`src/rtl/gmii_tx_arb_pkg.sv`:
```
// Shared types and defaults for the GMII transmit arbiter.
package gmii_tx_arb_pkg;

  typedef enum logic [1:0] {
    IDLE  = 2'd0,
    GRANT = 2'd1,
    SEND  = 2'd2,
    GAP   = 2'd3
  } arb_state_e;

  localparam int DEFAULT_IFG       = 12;
  localparam int DEFAULT_MAX_FRAME = 1526;

endpackage

```
`src/rtl/gmii_arb_rr.sv`:
```
// Two-way round-robin pick: the source that was not served last wins a tie.
module gmii_arb_rr
  import gmii_tx_arb_pkg::*;
(
  input  logic [1:0] req,
  input  logic       last_served,
  output logic [1:0] winner
);

  always_comb begin
    winner = req;
    if (req == 2'b11) begin
      winner = last_served ? 2'b01 : 2'b10;
    end
  end

endmodule

```
`src/rtl/gmii_tx_arbiter.sv`:
```
// GMII transmit arbiter: two frame sources share one GMII output with round-robin
// grants and an enforced inter-frame gap. Optional frame watchdog: GMII_TX_ARB_WATCHDOG_EN.
module gmii_tx_arbiter
  import gmii_tx_arb_pkg::*;
#(
  parameter int IFG_CYCLES = DEFAULT_IFG,
  parameter int MAX_FRAME  = DEFAULT_MAX_FRAME
) (
  input  logic       gmii_tx_clk,
  input  logic       rst_n,
  input  logic       src0_req,
  output logic       src0_grant,
  input  logic       src0_tx_en,
  input  logic [7:0] src0_txd,
  input  logic       src1_req,
  output logic       src1_grant,
  input  logic       src1_tx_en,
  input  logic [7:0] src1_txd,
  output logic       gmii_tx_en,
  output logic [7:0] gmii_txd,
  output logic       arb_err
);

  localparam int               GAP_W    = (IFG_CYCLES > 1) ? $clog2(IFG_CYCLES) : 1;
  localparam logic [GAP_W-1:0] GAP_LOAD = GAP_W'(IFG_CYCLES - 1);

  arb_state_e       state_q, state_d;
  logic [1:0]       grant_q, grant_d;
  logic             last_q, last_d;
  logic [GAP_W-1:0] gap_q, gap_d;
  logic             out_en_q, out_en_d;
  logic [7:0]       out_txd_q, out_txd_d;
  logic [1:0]       winner;
  logic             sel_req;
  logic             sel_en;
  logic [7:0]       sel_txd;

`ifdef GMII_TX_ARB_WATCHDOG_EN
  localparam int                BYTE_W   = $clog2(MAX_FRAME + 1);
  localparam logic [BYTE_W-1:0] BYTE_MAX = BYTE_W'(MAX_FRAME);

  logic [BYTE_W-1:0] byte_q, byte_d;
  logic              trunc_q, trunc_d;
  logic              err_q, err_d;
`else
  logic [31:0] unused_max_frame;
  assign unused_max_frame = 32'(MAX_FRAME);
  assign arb_err          = 1'b0;
`endif

  gmii_arb_rr u_rr (
    .req         ({src1_req, src0_req}),
    .last_served (last_q),
    .winner      (winner)
  );

  // AND-OR select keeps the ungranted source fully isolated from the output path.
  assign sel_req = (grant_q[0] & src0_req) | (grant_q[1] & src1_req);
  assign sel_en  = (grant_q[0] & src0_tx_en) | (grant_q[1] & src1_tx_en);
  assign sel_txd = ({8{grant_q[0]}} & src0_txd) | ({8{grant_q[1]}} & src1_txd);

  always_comb begin
    state_d   = state_q;
    grant_d   = grant_q;
    last_d    = last_q;
    gap_d     = gap_q;
    out_en_d  = 1'b0;
    out_txd_d = 8'h00;
`ifdef GMII_TX_ARB_WATCHDOG_EN
    byte_d    = byte_q;
    trunc_d   = trunc_q;
    err_d     = 1'b0;
`endif
    case (state_q)
      IDLE: begin
        if (|winner) begin
          grant_d = winner;
          state_d = GRANT;
        end
      end
      GRANT: begin
        out_en_d  = sel_en;
        out_txd_d = sel_txd;
        if (sel_en) begin
          state_d = SEND;
`ifdef GMII_TX_ARB_WATCHDOG_EN
          byte_d  = BYTE_W'(1);
`endif
        end else if (!sel_req) begin
          grant_d = 2'b00;
          state_d = IDLE;
        end
      end
      SEND: begin
        out_en_d  = sel_en;
        out_txd_d = sel_txd;
        if (!sel_en) begin
          grant_d = 2'b00;
          last_d  = grant_q[1];
          gap_d   = GAP_LOAD;
          state_d = GAP;
`ifdef GMII_TX_ARB_WATCHDOG_EN
          byte_d  = '0;
          trunc_d = 1'b0;
`endif
        end
`ifdef GMII_TX_ARB_WATCHDOG_EN
        // Past the limit the source keeps its grant but its bytes are swallowed.
        else if (byte_q < BYTE_MAX) begin
          byte_d = byte_q + BYTE_W'(1);
        end else begin
          out_en_d  = 1'b0;
          out_txd_d = 8'h00;
          err_d     = !trunc_q;
          trunc_d   = 1'b1;
        end
`endif
      end
      GAP: begin
        if (gap_q == '0) begin
          state_d = IDLE;
        end else begin
          gap_d = gap_q - GAP_W'(1);
        end
      end
      default: state_d = IDLE;
    endcase
  end

  always_ff @(posedge gmii_tx_clk or negedge rst_n) begin
    if (!rst_n) begin
      state_q   <= IDLE;
      grant_q   <= 2'b00;
      last_q    <= 1'b1;
      gap_q     <= '0;
      out_en_q  <= 1'b0;
      out_txd_q <= 8'h00;
    end else begin
      state_q   <= state_d;
      grant_q   <= grant_d;
      last_q    <= last_d;
      gap_q     <= gap_d;
      out_en_q  <= out_en_d;
      out_txd_q <= out_txd_d;
    end
  end

`ifdef GMII_TX_ARB_WATCHDOG_EN
  always_ff @(posedge gmii_tx_clk or negedge rst_n) begin
    if (!rst_n) begin
      byte_q  <= '0;
      trunc_q <= 1'b0;
      err_q   <= 1'b0;
    end else begin
      byte_q  <= byte_d;
      trunc_q <= trunc_d;
      err_q   <= err_d;
    end
  end

  assign arb_err = err_q;
`endif

  assign src0_grant = grant_q[0];
  assign src1_grant = grant_q[1];
  assign gmii_tx_en = out_en_q;
  assign gmii_txd   = out_txd_q;

endmodule

```
`config.mk`:
```
export PLATFORM = asap7
export DESIGN_NAME = gmii_tx_arbiter
export DESIGN_NICKNAME = d
export VERILOG_FILES = /design/src/rtl/gmii_tx_arb_pkg.sv /design/src/rtl/gmii_arb_rr.sv /design/src/rtl/gmii_tx_arbiter.sv
export SDC_FILE = /design/constraint.sdc
export NUM_CORES = 1
export LEC_CHECK = 0
export BUFFER_PORTS_ARGS = -buffer_cell BUFx4_ASAP7_75t_R
export CAP_MARGIN = 25
export CORE_UTILIZATION = 48
export CORNER = BC
export CTS_BUF_LIST = BUFx4_ASAP7_75t_R BUFx8_ASAP7_75t_R
export DETAILED_ROUTE_END_ITERATION = 8
export PLACE_DENSITY = 0.79
export REMOVE_ABC_BUFFERS = 1
export SYNTH_ARGS = -nofsm -noshare
export SYNTH_HDL_FRONTEND = slang
export SYNTH_HIERARCHICAL = 1
export SYNTH_MINIMUM_KEEP_SIZE = 0
export SYNTH_SLANG_ARGS = --single-unit
```
`constraint.sdc`:
```
# times in ps, capacitances in fF
create_clock -name gmii_tx_clk -period 160 [get_ports gmii_tx_clk]
set_clock_uncertainty 15 [all_clocks]
set_input_delay 24 -clock gmii_tx_clk [delete_from_list [all_inputs] [get_ports gmii_tx_clk]]
set_output_delay 24 -clock gmii_tx_clk [all_outputs]
set_load 1 [all_outputs]
```
`asap7_excerpts/config.mk`:
```
# Excerpt of asap7/config.mk
# A value set with ?= is a default, which the design's own settings replace.
export DONT_USE_CELLS          = *x1p*_ASAP7* *xp*_ASAP7*
export DONT_USE_CELLS          += SDF* ICG*
export IO_PLACER_H             ?= M4
export IO_PLACER_V             ?= M5
export PLACE_DENSITY ?= 0.60
export MIN_ROUTING_LAYER       ?= M2
export MIN_CLK_ROUTING_LAYER   ?= M4
export MAX_ROUTING_LAYER       ?= M7
```
`asap7_excerpts/tech.lef`:
```
# Excerpt of asap7/lef/asap7_tech_1x_201209.lef
LAYER M2
  TYPE ROUTING ;
  DIRECTION HORIZONTAL ;
  WIDTH 0.018 ;
  PITCH 0.045 0.036 ;
END M2
LAYER M3
  TYPE ROUTING ;
  DIRECTION VERTICAL ;
  PITCH 0.036 ;
  WIDTH 0.018 ;
END M3
LAYER M4
  TYPE ROUTING ;
  DIRECTION HORIZONTAL ;
  PITCH 0.048 ;
  WIDTH 0.024 ;
END M4
LAYER M5
  TYPE ROUTING ;
  DIRECTION VERTICAL ;
  PITCH 0.048 ;
  WIDTH 0.024 ;
END M5
LAYER M6
  TYPE ROUTING ;
  DIRECTION HORIZONTAL ;
  PITCH 0.064 ;
  WIDTH 0.032 ;
END M6
LAYER M7
  TYPE ROUTING ;
  DIRECTION VERTICAL ;
  PITCH 0.064 ;
  WIDTH 0.032 ;
  TYPE ROUTING ;
  DIRECTION VERTICAL ;
END M7
# Excerpt of asap7/lef/asap7sc7p5t_28_R_1x_220121a.lef
SITE asap7sc7p5t
  CLASS CORE ;
  SIZE 0.054 BY 0.270 ;
END asap7sc7p5t
```
`asap7_excerpts/setRC.tcl`:
```
# Excerpt of asap7/setRC.tcl
# Resistance in kohm and capacitance in fF, per um of wire. Final timing uses extracted values instead.
set_layer_rc -layer M2 -resistance 4.62311E-02 -capacitance 1.84542E-01
set_layer_rc -layer M3 -resistance 3.63251E-02 -capacitance 1.53955E-01
set_layer_rc -layer M4 -resistance 2.03083E-02 -capacitance 1.89434E-01
set_layer_rc -layer M5 -resistance 1.93005E-02 -capacitance 1.71593E-01
set_layer_rc -layer M6 -resistance 1.18619E-02 -capacitance 1.76146E-01
set_layer_rc -layer M7 -resistance 1.25311E-02 -capacitance 1.47030E-01
set_wire_rc -signal -resistance 3.23151E-02 -capacitance 1.73323E-01
set_wire_rc -clock -resistance 5.13971E-02 -capacitance 1.44549E-01
```
`asap7_excerpts/cells.lib`:
```
/* An excerpt, not the whole library; the values are those that the flow read. It holds, for a
   selection of cell families, the type with the most instances after synthesis of the first run. It
   also covers part of the worst setup path after synthesis of the first run. Some of that path's
   arcs have their delay table, with only the index points near the path's slews and loads. Where
   several tables fit an arc's edges, the slowest sets its delay; tables that set no delay on this
   path are left out. Further tables are examples, with their first few index points only. Units and
   nominal conditions, the same in each file, are given once. Other cells, attributes and tables are
   omitted. */
/* asap7/lib/NLDM/asap7sc7p5t_AO_RVT_FF_nldm_211120.lib.gz */
library (asap7sc7p5t_AO_RVT_FF_nldm_211120) {
  delay_model : table_lookup;
  capacitive_load_unit (1,ff);
  leakage_power_unit : "1pW";
  time_unit : "1ps";
  voltage_unit : "1V";
  nom_temperature : 0;
  nom_voltage : 0.77;
  operating_conditions (PVT_0P77V_0C) {
    process : 1;
    temperature : 0;
    voltage : 0.77;
  }
  lu_table_template (delay_template_7x7_x1) {
    variable_1 : input_net_transition;
    variable_2 : total_output_net_capacitance;
  }
  cell (AOI211x1_ASAP7_75t_R) {
    area : 0.17496;
    pin (Y) {
      direction : output;
      function : "(!A1 * !B * !C) + (!A2 * !B * !C)";
      timing () {
        related_pin : "A2";
        timing_sense : negative_unate;
        timing_type : combinational;
        cell_fall (delay_template_7x7_x1) {
          index_1 ("5, 10, 20");
          index_2 ("1.44, 2.88, 5.76, 11.52");
          values ( \
            "14.623, 20.5179, 32.0951, 55.1416", \
            "16.0339, 21.8739, 33.5663, 56.4637", \
            "18.989, 24.9554, 36.5249, 59.4617" \
          );
        }
      }
    }
    pin (A1) {
      direction : input;
      capacitance : 0.91577;
    }
    pin (A2) {
      direction : input;
      capacitance : 0.997;
    }
    pin (B) {
      direction : input;
      capacitance : 0.975073;
    }
    pin (C) {
      direction : input;
      capacitance : 1.05968;
    }
  }
  cell (AOI22x1_ASAP7_75t_R) {
    area : 0.1458;
    pin (Y) {
      direction : output;
      function : "(!A1 * !B1) + (!A1 * !B2) + (!A2 * !B1) + (!A2 * !B2)";
      timing () {
        related_pin : "B1";
        timing_sense : negative_unate;
        timing_type : combinational;
        when : "(!A1 * A2 * B2)";
        cell_rise (delay_template_7x7_x1) {
          index_1 ("10, 20");
          index_2 ("0.72, 1.44");
          values ( \
            "10.5773, 12.4419", \
            "12.6833, 14.7445" \
          );
        }
      }
    }
    pin (A1) {
      direction : input;
      capacitance : 1.19891;
    }
    pin (A2) {
      direction : input;
      capacitance : 1.33496;
    }
    pin (B1) {
      direction : input;
      capacitance : 1.10319;
    }
    pin (B2) {
      direction : input;
      capacitance : 1.24856;
    }
  }
}
/* asap7/lib/NLDM/asap7sc7p5t_INVBUF_RVT_FF_nldm_220122.lib.gz */
library (asap7sc7p5t_INVBUF_RVT_FF_nldm_211120) {
  cell (INVx1_ASAP7_75t_R) {
    area : 0.04374;
    leakage_power () {
      value : 32.6162;
    }
    pin (Y) {
      direction : output;
      function : "!A";
    }
    pin (A) {
      direction : input;
      capacitance : 0.683716;
    }
  }
}
/* asap7/lib/NLDM/asap7sc7p5t_SIMPLE_RVT_FF_nldm_211120.lib.gz */
library (asap7sc7p5t_SIMPLE_RVT_FF_nldm_250407) {
  lu_table_template (delay_template_7x7) {
    variable_1 : input_net_transition;
    variable_2 : total_output_net_capacitance;
  }
  cell (AND2x2_ASAP7_75t_R) {
    area : 0.08748;
    cell_leakage_power : 91.3895;
    leakage_power () {
      value : 91.3895;
    }
    pin (Y) {
      direction : output;
      function : "(A * B)";
    }
    pin (A) {
      direction : input;
      capacitance : 0.565527;
    }
    pin (B) {
      direction : input;
      capacitance : 0.577011;
    }
  }
  cell (AND3x1_ASAP7_75t_R) {
    area : 0.08748;
    pin (Y) {
      direction : output;
      function : "(A * B * C)";
      timing () {
        related_pin : "C";
        timing_sense : positive_unate;
        timing_type : combinational;
        cell_rise (delay_template_7x7) {
          index_1 ("10, 20, 40, 80");
          index_2 ("1.44, 2.88, 5.76");
          values ( \
            "20.4043, 24.8589, 32.8505", \
            "21.6116, 26.0782, 34.0846", \
            "23.4116, 27.9541, 36.0842", \
            "26.1564, 30.7353, 38.9204" \
          );
        }
        cell_fall (delay_template_7x7) {
          index_1 ("40, 80");
          index_2 ("1.44, 2.88");
          values ( \
            "22.0642, 25.6933", \
            "27.711, 31.4229" \
          );
        }
      }
    }
    pin (A) {
      direction : input;
      capacitance : 0.653322;
    }
    pin (B) {
      direction : input;
      capacitance : 0.612447;
    }
    pin (C) {
      direction : input;
      capacitance : 0.645417;
    }
  }
}
/* asap7/lib/NLDM/asap7sc7p5t_SEQ_RVT_FF_nldm_220123.lib */
library (asap7sc7p5t_SEQ_RVT_FF_nldm_220123) {
  lu_table_template (delay_template_7x7) {
    variable_1 : input_net_transition;
    variable_2 : total_output_net_capacitance;
  }
  power_lut_template (passive_power_template_7x1) {
    variable_1 : input_transition_time;
  }
  cell (DFFASRHQNx1_ASAP7_75t_R) {
    area : 0.37908;
    leakage_power () {
      value : 190.671;
    }
    pin (QN) {
      direction : output;
      function : "IQN";
      timing () {
        related_pin : "CLK";
        timing_sense : non_unate;
        timing_type : rising_edge;
        cell_rise (delay_template_7x7) {
          index_1 ("5, 10, 20");
          index_2 ("2.88, 5.76");
          values ( \
            "46.3054, 55.9834", \
            "47.8334, 57.5094", \
            "50.5411, 60.2201" \
          );
        }
      }
    }
    pin (CLK) {
      direction : input;
      capacitance : 0.503152;
      internal_power () {
        when : "(!D * !RESETN * !SETN * !QN)";
        rise_power (passive_power_template_7x1) {
          index_1 ("5, 10, 20");
          values ( \
            "0.3345, 0.32966, 0.324972" \
          );
        }
      }
    }
    pin (D) {
      direction : input;
      capacitance : 0.623429;
    }
    pin (RESETN) {
      direction : input;
      capacitance : 0.802909;
    }
    pin (SETN) {
      direction : input;
      capacitance : 1.16446;
    }
    ff (IQN,IQNN) {
      clear : "!SETN";
      clocked_on : "CLK";
      next_state : "!D";
      preset : "!RESETN";
    }
  }
}
```
; Cells and area after synthesis of the first run, for the excerpt's cell types
[synth_cell_usage]
columns = cell, count, area_um2
row1 = DFFASRHQNx1, 18, 6.823
row2 = INVx1, 14, 0.612
row3 = AND2x2, 11, 0.962
row4 = AND3x1, 4, 0.350
row5 = AOI22x1, 2, 0.292
row6 = AOI211x1, 1, 0.175
row7 = types not in the excerpt (19), 50, 5.147
row8 = total, 100, 14.361

; Worst setup path after synthesis of the first run, arc by arc
; No wires, ideal clock.
[synth_path_start]
path_kind = register to register
launch_clk_at_ps = 0.0
[synth_path_arcs]
columns = cell, pins, edge_in_out, input_slew_ps, output_load_fF, cell_delay_ps
row1 = DFFASRHQNx1, CLK -> QN, rise -> rise, 0.0, 3.80, 47.9
row2 = AND3x1, C -> Y, rise -> rise, 32.7, 1.66, 23.5
row3 = AOI211x1, A2 -> Y, rise -> fall, 14.9, 3.62, 26.4
row4 = AND3x1, C -> Y, fall -> fall, 43.1, 2.33, 24.7
row5 = AOI22x1, B1 -> Y, fall -> rise, 14.4, 0.62, 11.2
[synth_path_end]
arrival_ps = 133.7
required_time_ps = 129.5
setup_slack_ps = -4.2

==> metrics.cfg, run 1 <==
[run_status]
status = finished, violations left
violations = setup timing

[sta]
grt_setup_unrepaired = true
max_slew_margin = 0.808
finalHoldViolations = 0
fmax_ghz = 5.99
tightest_slew_ps = 61.5
setup_viol = 10
fin_crit_sh = 1.04
slew_violations = 0
worst_slack_ps = -7.04
fin_crit_ps = 167

[critical_path]
end_kind = register
timing.rr.start = grant_q[0]$_DFFE_PN0P_
worstPathRequired_ps = 170
crit_path_cell_trace = INVx2, BUFx6f, AOI221x1, BUFx3, AO21x1, OA21x2
startpoint_type = register
cp_slowest_cell = DFFASRHQNx1
crit_type = register to register
path_delay_family = flip-flops
max_stage_delay_ps = 48
regToRegSetupSlack_ps = -7
cp.buffers_inverters = 3
rr_endpoint = gap_q[0]$_DFFE_PN0P_
crit_path_max_fanout = 7
ff2ff_path_depth = 6
arrival_ps = 177

[detailed_routing]
wl_um = 328
ant_nets = 0
drc = 0
first_pass_iters = 2
wire_per_inst_um = 1.57
vias = 1223
drtIter0Drc = 22
vias_per_cell = 5.85

[final_layout]
num-fill-cells = 142
drive_above_1_share = 0.474
synthToLayoutAreaGrowth_pct = 52.0
fin_cells = 209
design_area_sq_um = 21.8
diodes = 0
num-nets-final = 195

[grt]
track_usage = 0.0725
first_global_vias = 1188
grt_first_pass_wirelength_um = 523
grt_max_degree = 19
gr-total-overflow = 0

[clock_network]
clk_latency_ps = 38
cts_tree = built
clock-sinks = 18
cts_buffer_depth = 2
htree_levels = 1
clk_pin_slew_worst_paths_ps = 15
cts-buffers-inserted = 3
clock-root-buffer = BUFx4

[synthesis]
synth_top_area_cell = DFFASRHQNx1
yosysTopAreaCellShare = 0.475
synth_comb_area_leader = compound AO/OA/AOI/OAI gates
synth_ff_type = DFFASRHQNx1
synth_compound_area_frac = 0.284
ys_async_sr_fraction = 1.00
synth_adder_area_share = 0
synthSimpleGateAreaFrac = 0.135
synth_cells = 100
ys_ff_latch = 18
yosys.area_share.xor_xnor = 0.0112
postSynthAreaPerCell_sq_um = 0.144
synth-seq-area-share = 0.475
yosysMostFrequentCell = DFFASRHQNx1
synth_common_cells = DFFASRHQNx1, INVx1, AND2x2
synth.cell_area_sq_um = 14.4
synth_area_leaders = DFFASRHQNx1, AO22x1, AND2x2
ys_warn_count = 33
yosysUniqueCellTypes = 25

[die]
core_area_sq_um = 27.7
start_util = 0.518
dieHeight_um = 7.47
die_x_um = 7.47
dieArea_sq_um = 55.8
num_rows = 19
num_io_pins = 34

[place]
place_area_sq_um = 20.1
place.gp.congestion = 0.517
dpl.hpwl_um = 245
place_inst = 193
numPortBuffers = 32
pre_cts_slack_ps = -2.63

[hold_path]
min_to = gmii_txd[0]$_DFF_PN0_
hold_path_class = input pin to register
min_path_cells = 3
hp-start = src0_txd[0]

[pwr]
p_per_area_nw_per_um2 = 49900
leakagePower_nw = 11.0
peakVddDrop_mv = 23.1

[job]
cap_violations = 0

==> worst max path at each step <==
stage | from | end | cells after the start
finish | grant_q[0]$_DFFE_PN0P_ | gap_q[0]$_DFFE_PN0P_ | 6
global route | grant_q[0]$_DFFE_PN0P_ | gap_q[0]$_DFFE_PN0P_ | 6
CTS | grant_q[1]$_DFFE_PN0P_ | state_q[0]$_DFFE_PN0P_ | 6
detailed placement | gap_q[1]$_DFFE_PN0P_ | gap_q[3]$_DFFE_PN0P_ | 4
global placement | gap_q[2]$_DFFE_PN0P_ | gap_q[3]$_DFFE_PN0P_ | 4
floorplan | state_q[0]$_DFFE_PN0P_ | gap_q[3]$_DFFE_PN0P_ | 3
==> registers in the layout, summed over array words and instances, names as in the netlist <==
register    count
gmii_txd        8
gap_q           4
grant_q         2
state_q         2
gmii_tx_en      1
last_q          1
==> cells in the final DEF, fill, tap and decap left out <==
master and n:
BUFx4 33, DFFASRHQNx1 18, TIEHIx1 18, INVx1 14, BUFx3 14, AND2x2 11
AO22x1 8, BUFx6f 7, AO21x1 6, BUFx2 6, OA21x2 5, AOI21x1 5
AND3x1 4, OR3x1 3, INVx2 2, AOI22x1 2, NOR2x1 2, OAI21x1 2
AO32x1 2, INVx4 1, XOR2x2 1, AO22x2 1, AOI211x1 1, AOI221x1 1
AO221x1 1, OR4x1 1, NAND2x1 1, TIELOx1 1
==> tightest hold or removal path: cells and delay by family <==
family                 cells  cell delay (ps)
and+or+nand+nor            1               13
buffers and inverters      1               15
AOI/OAI and AO/OA          1               13
==> per-layer routing <==
metal  wire length, um  vias up  share of wire  GRT usage
M1                   -      461              -          -
M2                 101      642           0.31      0.139
M3                 169       93           0.52      0.152
M4                  29       27          0.088     0.0188
M5                  27        0          0.082     0.0451
M6                   0        0              0          0
M7                   0        -              0          0
==> power by group <==
part / switching (mW) / internal [mW]
Combinational: 0.290 / 0.390
Clock: 0.0497 / 0.0452
Sequential: 0.0504 / 0.264
==> final cells by class <==
class,count,area [sq um],area share
sequential,18,6.82,0.313
multi-input combinational,57,6.20,0.284
timing repair buffer,57,5.74,0.263
tap,38,1.11,0.0508
tie,19,0.831,0.0381
inverter,17,0.816,0.0374
clock buffer,3,0.306,0.0140
==> logic make-up (layout without fill, tap and decap cells) <==
logic type,after synthesis,in the layout
compound gates,34,34
xor+xnor,1,1
buf+inv,23,77
flops,18,18
other cells,2,19
simple gates,22,22
==> through the flow <==
step / total power [mW] / setup TNS, ps / utilization / hold WS [ps]
2_1_floorplan: 0.691 / -213 / - / -16.8
3_3_place_gp: 0.903 / 0 / 0.725 / 18.6
3_5_place_dp: 0.916 / -3.70 / 0.725 / 18.4
4_1_cts: 1.07 / -31.4 / 0.772 / 0.0401
5_1_grt: 1.12 / -70.3 / 0.788 / 0.277
6_report: 1.09 / -40.6 / 0.788 / 0.122
==> repair_timing <==
item | 4_1_cts | 5_1_grt
setup buffers | 5 | 2
endpoints found under the hold margin | 19 | 3
endpoints found under the setup margin | 5 | 10
resized for setup | 11 | 2
hold buffers | 3 | 3
pin swaps | 5 | 6
Power figures use the tool's default switching activity.
==> inputs of run 2 (changes only) <==
Settings changed: CORE_ASPECT_RATIO set to 0.8.
==> metrics.cfg, run 2 (synthesis results as in run 1) <==
[run_status]
status = finished, violations left
violations = setup timing

[critical_path]
worstPathRequired_ps = 179
timing.rr.start = grant_q[1]$_DFFE_PN0P_
ff2ff_path_depth = 6
crit_type = register to register
crit_path_max_fanout = 7
end_kind = register
startpoint_type = register
startpoint = grant_q[1]$_DFFE_PN0P_
arrival_ps = 187

[clock_network]
cts-buffers-inserted = 3
clock-sinks = 18
htree_levels = 1
clk_pin_slew_worst_paths_ps = 16
cts_buffer_depth = 2
clk_latency_ps = 38
clock-root-buffer = BUFx4
cts_tree = built

[sta]
fmax_ghz = 5.95
setup_viol = 10
grt_setup_unrepaired = true
slew_violations = 0
worst_slack_ps = -7.97
fin_crit_ps = 168
max_slew_margin = 0.806
finalHoldViolations = 0
fin_tns_setup_ps = -53.7
tightest_slew_ps = 62.0
fin_crit_sh = 1.05

[die]
start_util = 0.517
num_io_pins = 34
dieArea_sq_um = 55.9
die_x_um = 8.12
num_rows = 17
core_area_sq_um = 27.8
dieHeight_um = 6.89

[hold_path]
min_path_cells = 3
hp-start = src1_txd[7]
hold_path_class = input pin to register

[place]
numPortBuffers = 32
place.gp.congestion = 0.519
pre_cts_slack_ps = -7.43
dpl.hpwl_um = 218

[grt]
top_usage_layer = M3
grt_max_degree = 19
grt_util_m4 = 0.0301
grt_first_pass_wirelength_um = 525
grt_use_m2 = 0.139
first_global_vias = 1195
track_usage = 0.0734
gr-total-overflow = 0
grt_util_m3 = 0.150

[detailed_routing]
drtIter0Drc = 34
vias = 1210
first_pass_iters = 3
vias_per_cell = 5.71
ant_nets = 0
wl_um = 320
wire_per_inst_um = 1.51
drc = 0

[final_layout]
final_common_cell = BUFx4
num-fill-cells = 137
diodes = 0
num-nets-final = 201
drive_above_1_share = 0.494
largest_reg_flops = 8
final_cell_mix = BUFx4, DFFASRHQNx1, TIEHIx1, INVx1, BUFx2
synthToLayoutAreaGrowth_pct = 55.7

[pwr]
finalPower_mw = 1.12
peakVddDrop_mv = 12.5
p_per_area_nw_per_um2 = 50200
leakagePower_nw = 11.4

[job]
cap_violations = 0

run 2: changes by cell type in the layout (fill, tap and decap cells not counted):
cell / change
BUFx8: +1
BUFx2: +7
BUFx3: -2
BUFx6f: +1
run 2: power by group:
group | switching [mW] | internal (mW) | total [mW] | leakage, nW
sequential | 0.0459 | 0.264 | 0.310 | 2.00
clock | 0.0536 | 0.0730 | 0.127 | 0.381
combinational | 0.294 | 0.393 | 0.686 | 9.03
run 2: path summary, 6_finish.rpt:
check                                         end  slack (ps)
hold reg to reg                last_q$_DFFE_PN1P_          27
max in group asynchronous      last_q$_DFFE_PN1P_          97
setup reg to reg           state_q[0]$_DFFE_PN0P_          -8
min in group asynchronous  grant_q[1]$_DFFE_PN0P_           4
hold / removal              gmii_txd[7]$_DFF_PN0_         0.2
setup / recovery           state_q[0]$_DFFE_PN0P_          -8
run 2: cell type report:
type	instances	area [sq um]	area share
Timing Repair Buffer	63	6.23	0.278
Tap cell	34	0.991	0.0443
Clock buffer	4	0.481	0.0215
Sequential cell	18	6.82	0.305
Multi-Input combinational cell	57	6.20	0.277
Tie cell	19	0.831	0.0372
Inverter	17	0.816	0.0365
run 2: worst max-delay path, cell delays in order (launching register included):
cell and delay (ps):
DFFASRHQNx1 52, INVx4 10, BUFx6f 13, AOI221x1 13
BUFx3 21, OA21x2 18, OR3x1 19
run 2: through the flow:
stage / hold WS, ps / cells / cell area (sq um) / util
after detailed placement: 18.3 / 187 / 19.9 / 0.717
after global placement: 18.4 / 187 / 19.9 / 0.717
after global routing: -0.0863 / 212 / 22.4 / 0.806
after floorplan: -16.8 / 111 / 14.7 / -
after CTS: 0.0667 / 209 / 22.1 / 0.796
final: 0.180 / 212 / 22.4 / 0.806
run 2: metal layers:
layer	routed length, um	share of wire
M2	100	0.31
M3	161	0.50
M4	27	0.084
M5	30	0.094
M6	0	0
M7	0	0
run 2: what timing repair did:
action	4_1_cts	5_1_grt
pin swaps	6	5
hold endpoints to repair	26	3
gates resized for setup	7	2
setup endpoints to repair	7	11
hold buffers	10	3
setup buffers	8	0
==> inputs of run 3 (changes only) <==
==> constraint.sdc (replaced) <==
# times in ps, capacitances in fF
create_clock -name gmii_tx_clk -period 160 [get_ports gmii_tx_clk]
set_clock_uncertainty 15 [all_clocks]
set_input_delay 32 -clock gmii_tx_clk [delete_from_list [all_inputs] [get_ports gmii_tx_clk]]
set_output_delay 32 -clock gmii_tx_clk [all_outputs]
set_load 1 [all_outputs]
==> metrics.cfg, run 3 (synthesis results as in run 1) <==
[critical_path]
cp.buffers_inverters = 3
end_kind = output pin
crit_path_cell_trace = INVx4, BUFx6f, BUFx6f
ff2ff_path_depth = 6
timing.rr.start = grant_q[1]$_DFFE_PN0P_
critical_path_depth = 3
endpoint = src1_grant
crit_type = register to output pin
cp_slowest_cell = DFFASRHQNx1
path_delay_family = flip-flops
max_stage_delay_ps = 52
arrival_ps = 125
crit_path_max_fanout = 2
regToRegSetupSlack_ps = -12
rr_endpoint = state_q[0]$_DFFE_PN0P_
startpoint = grant_q[1]$_DFFE_PN0P_
crit_top_cell = BUFx6f
worstPathRequired_ps = 113
startpoint_type = register

[sta]
setup_viol = 10
grt_setup_unrepaired = true
hold_slack_ps = 6.93
fin_crit_ps = 172
finalHoldViolations = 0
max_slew_margin = 0.813
tightest_slew_ps = 59.7
worst_slack_ps = -12.3
fmax_ghz = 5.80
fin_crit_sh = 1.08
slew_violations = 0

[grt]
grt_first_pass_wirelength_um = 523
first_global_vias = 1175
track_usage = 0.0733
gr-total-overflow = 0
grt_max_degree = 19

[detailed_routing]
wl_um = 317
wl_m4_um = 29
vias = 1187
vias_per_cell = 5.91
first_pass_iters = 2
ant_nets = 0
wire_per_inst_um = 1.58
drc = 0
drtIter0Drc = 11
wl_m3_um = 157
top_layer_used = M5
wl_m2_um = 99

[clock_network]
cts_tree = built
cts_buffer_depth = 2
htree_levels = 1
clock-sinks = 18
clk_pin_slew_worst_paths_ps = 16
clock-root-buffer = BUFx4
cts-buffers-inserted = 3
clk_latency_ps = 39

[die]
die_x_um = 8.12
dieArea_sq_um = 55.9
num_rows = 17
start_util = 0.517
core_area_sq_um = 27.8
num_io_pins = 34
dieHeight_um = 6.89

[place]
place.gp.congestion = 0.519
dpl.hpwl_um = 218
numPortBuffers = 32
place_area_sq_um = 19.9

[pwr]
p_per_area_nw_per_um2 = 52100
peakVddDrop_mv = 12.5
leakagePower_nw = 11.1

[run_status]
violations = setup timing
status = finished, violations left

[final_layout]
final_cell_mix = BUFx4, DFFASRHQNx1, TIEHIx1, INVx1
largest_reg_flops = 8
synthToLayoutAreaGrowth_pct = 51.0
design_area_sq_um = 21.7
num-fill-cells = 145
diodes = 0
final_common_cell = BUFx4
num-nets-final = 190
drive_above_1_share = 0.467

[hold_path]
hold_path_class = input pin to register

[job]
cap_violations = 0

-- run 3: worst reg2reg max path: cells and delay by family (launching register included) --
kind / cells / stage delay [ps]
DFF: 1 / 52
and+or+nand+nor: 1 / 19
buffers and inverters: 3 / 47
AOI/OAI and AO/OA: 2 / 33
-- run 3: per-stage QoR --
step,TNS (ps),setup slack (ps),power [mW],util,cells
6_report,-80.7,-12.3,1.13,0.781,201
5_1_grt,-105,-13.7,1.16,0.781,201
4_1_cts,-48.3,-10.4,1.11,0.776,201
3_5_place_dp,-14.4,-7.43,0.911,0.717,187
3_3_place_gp,-6.23,-3.93,0.907,0.717,187
2_1_floorplan,-213,-17.6,0.691,-,111
-- run 3: cell type report --
cell class	count	area, sq um	share of cell area
Clock buffer	4	0.481	0.0222
Inverter	17	0.816	0.0377
Multi-Input combinational cell	57	6.25	0.288
Sequential cell	18	6.82	0.315
Tap cell	34	0.991	0.0457
Tie cell	19	0.831	0.0383
Timing Repair Buffer	52	5.48	0.253
-- run 3: routing by layer --
layer | up-vias | GRT usage
M5 | 0 | 0.0438
M7 | - | 0
M3 | 85 | 0.148
M6 | 0 | 0
M1 | 452 | -
M2 | 620 | 0.139
M4 | 30 | 0.0308
-- run 3: how the worst min path moves through the flow --
stage,startpoint,endpoint,slack [ps],cells past startpoint
2_1_floorplan,rst_n,last_q$_DFFE_PN1P_,-9,0
3_3_place_gp,last_q$_DFFE_PN1P_,last_q$_DFFE_PN1P_,25,1
3_5_place_dp,last_q$_DFFE_PN1P_,last_q$_DFFE_PN1P_,26,1
4_1_cts,src0_txd[6],gmii_txd[6]$_DFF_PN0_,7,3
5_1_grt,src0_txd[7],gmii_txd[7]$_DFF_PN0_,7,3
6_report,src0_txd[6],gmii_txd[6]$_DFF_PN0_,7,3
-- run 3: timing repair --
action / CTS / global route
gates resized for setup: 10 / 4
hold buffers: 2 / 0
setup endpoints to repair: 7 / 11
pin swaps: 7 / 7
hold endpoints to repair: 18 / 0
setup buffers: 8 / 0
-- run 3: power by group --
group / total [mW] / internal (mW) / leakage, nW / switching [mW]
Sequential: 0.310 / 0.264 / 2.00 / 0.0462
Clock: 0.126 / 0.0730 / 0.381 / 0.0535
Combinational: 0.692 / 0.394 / 8.69 / 0.298
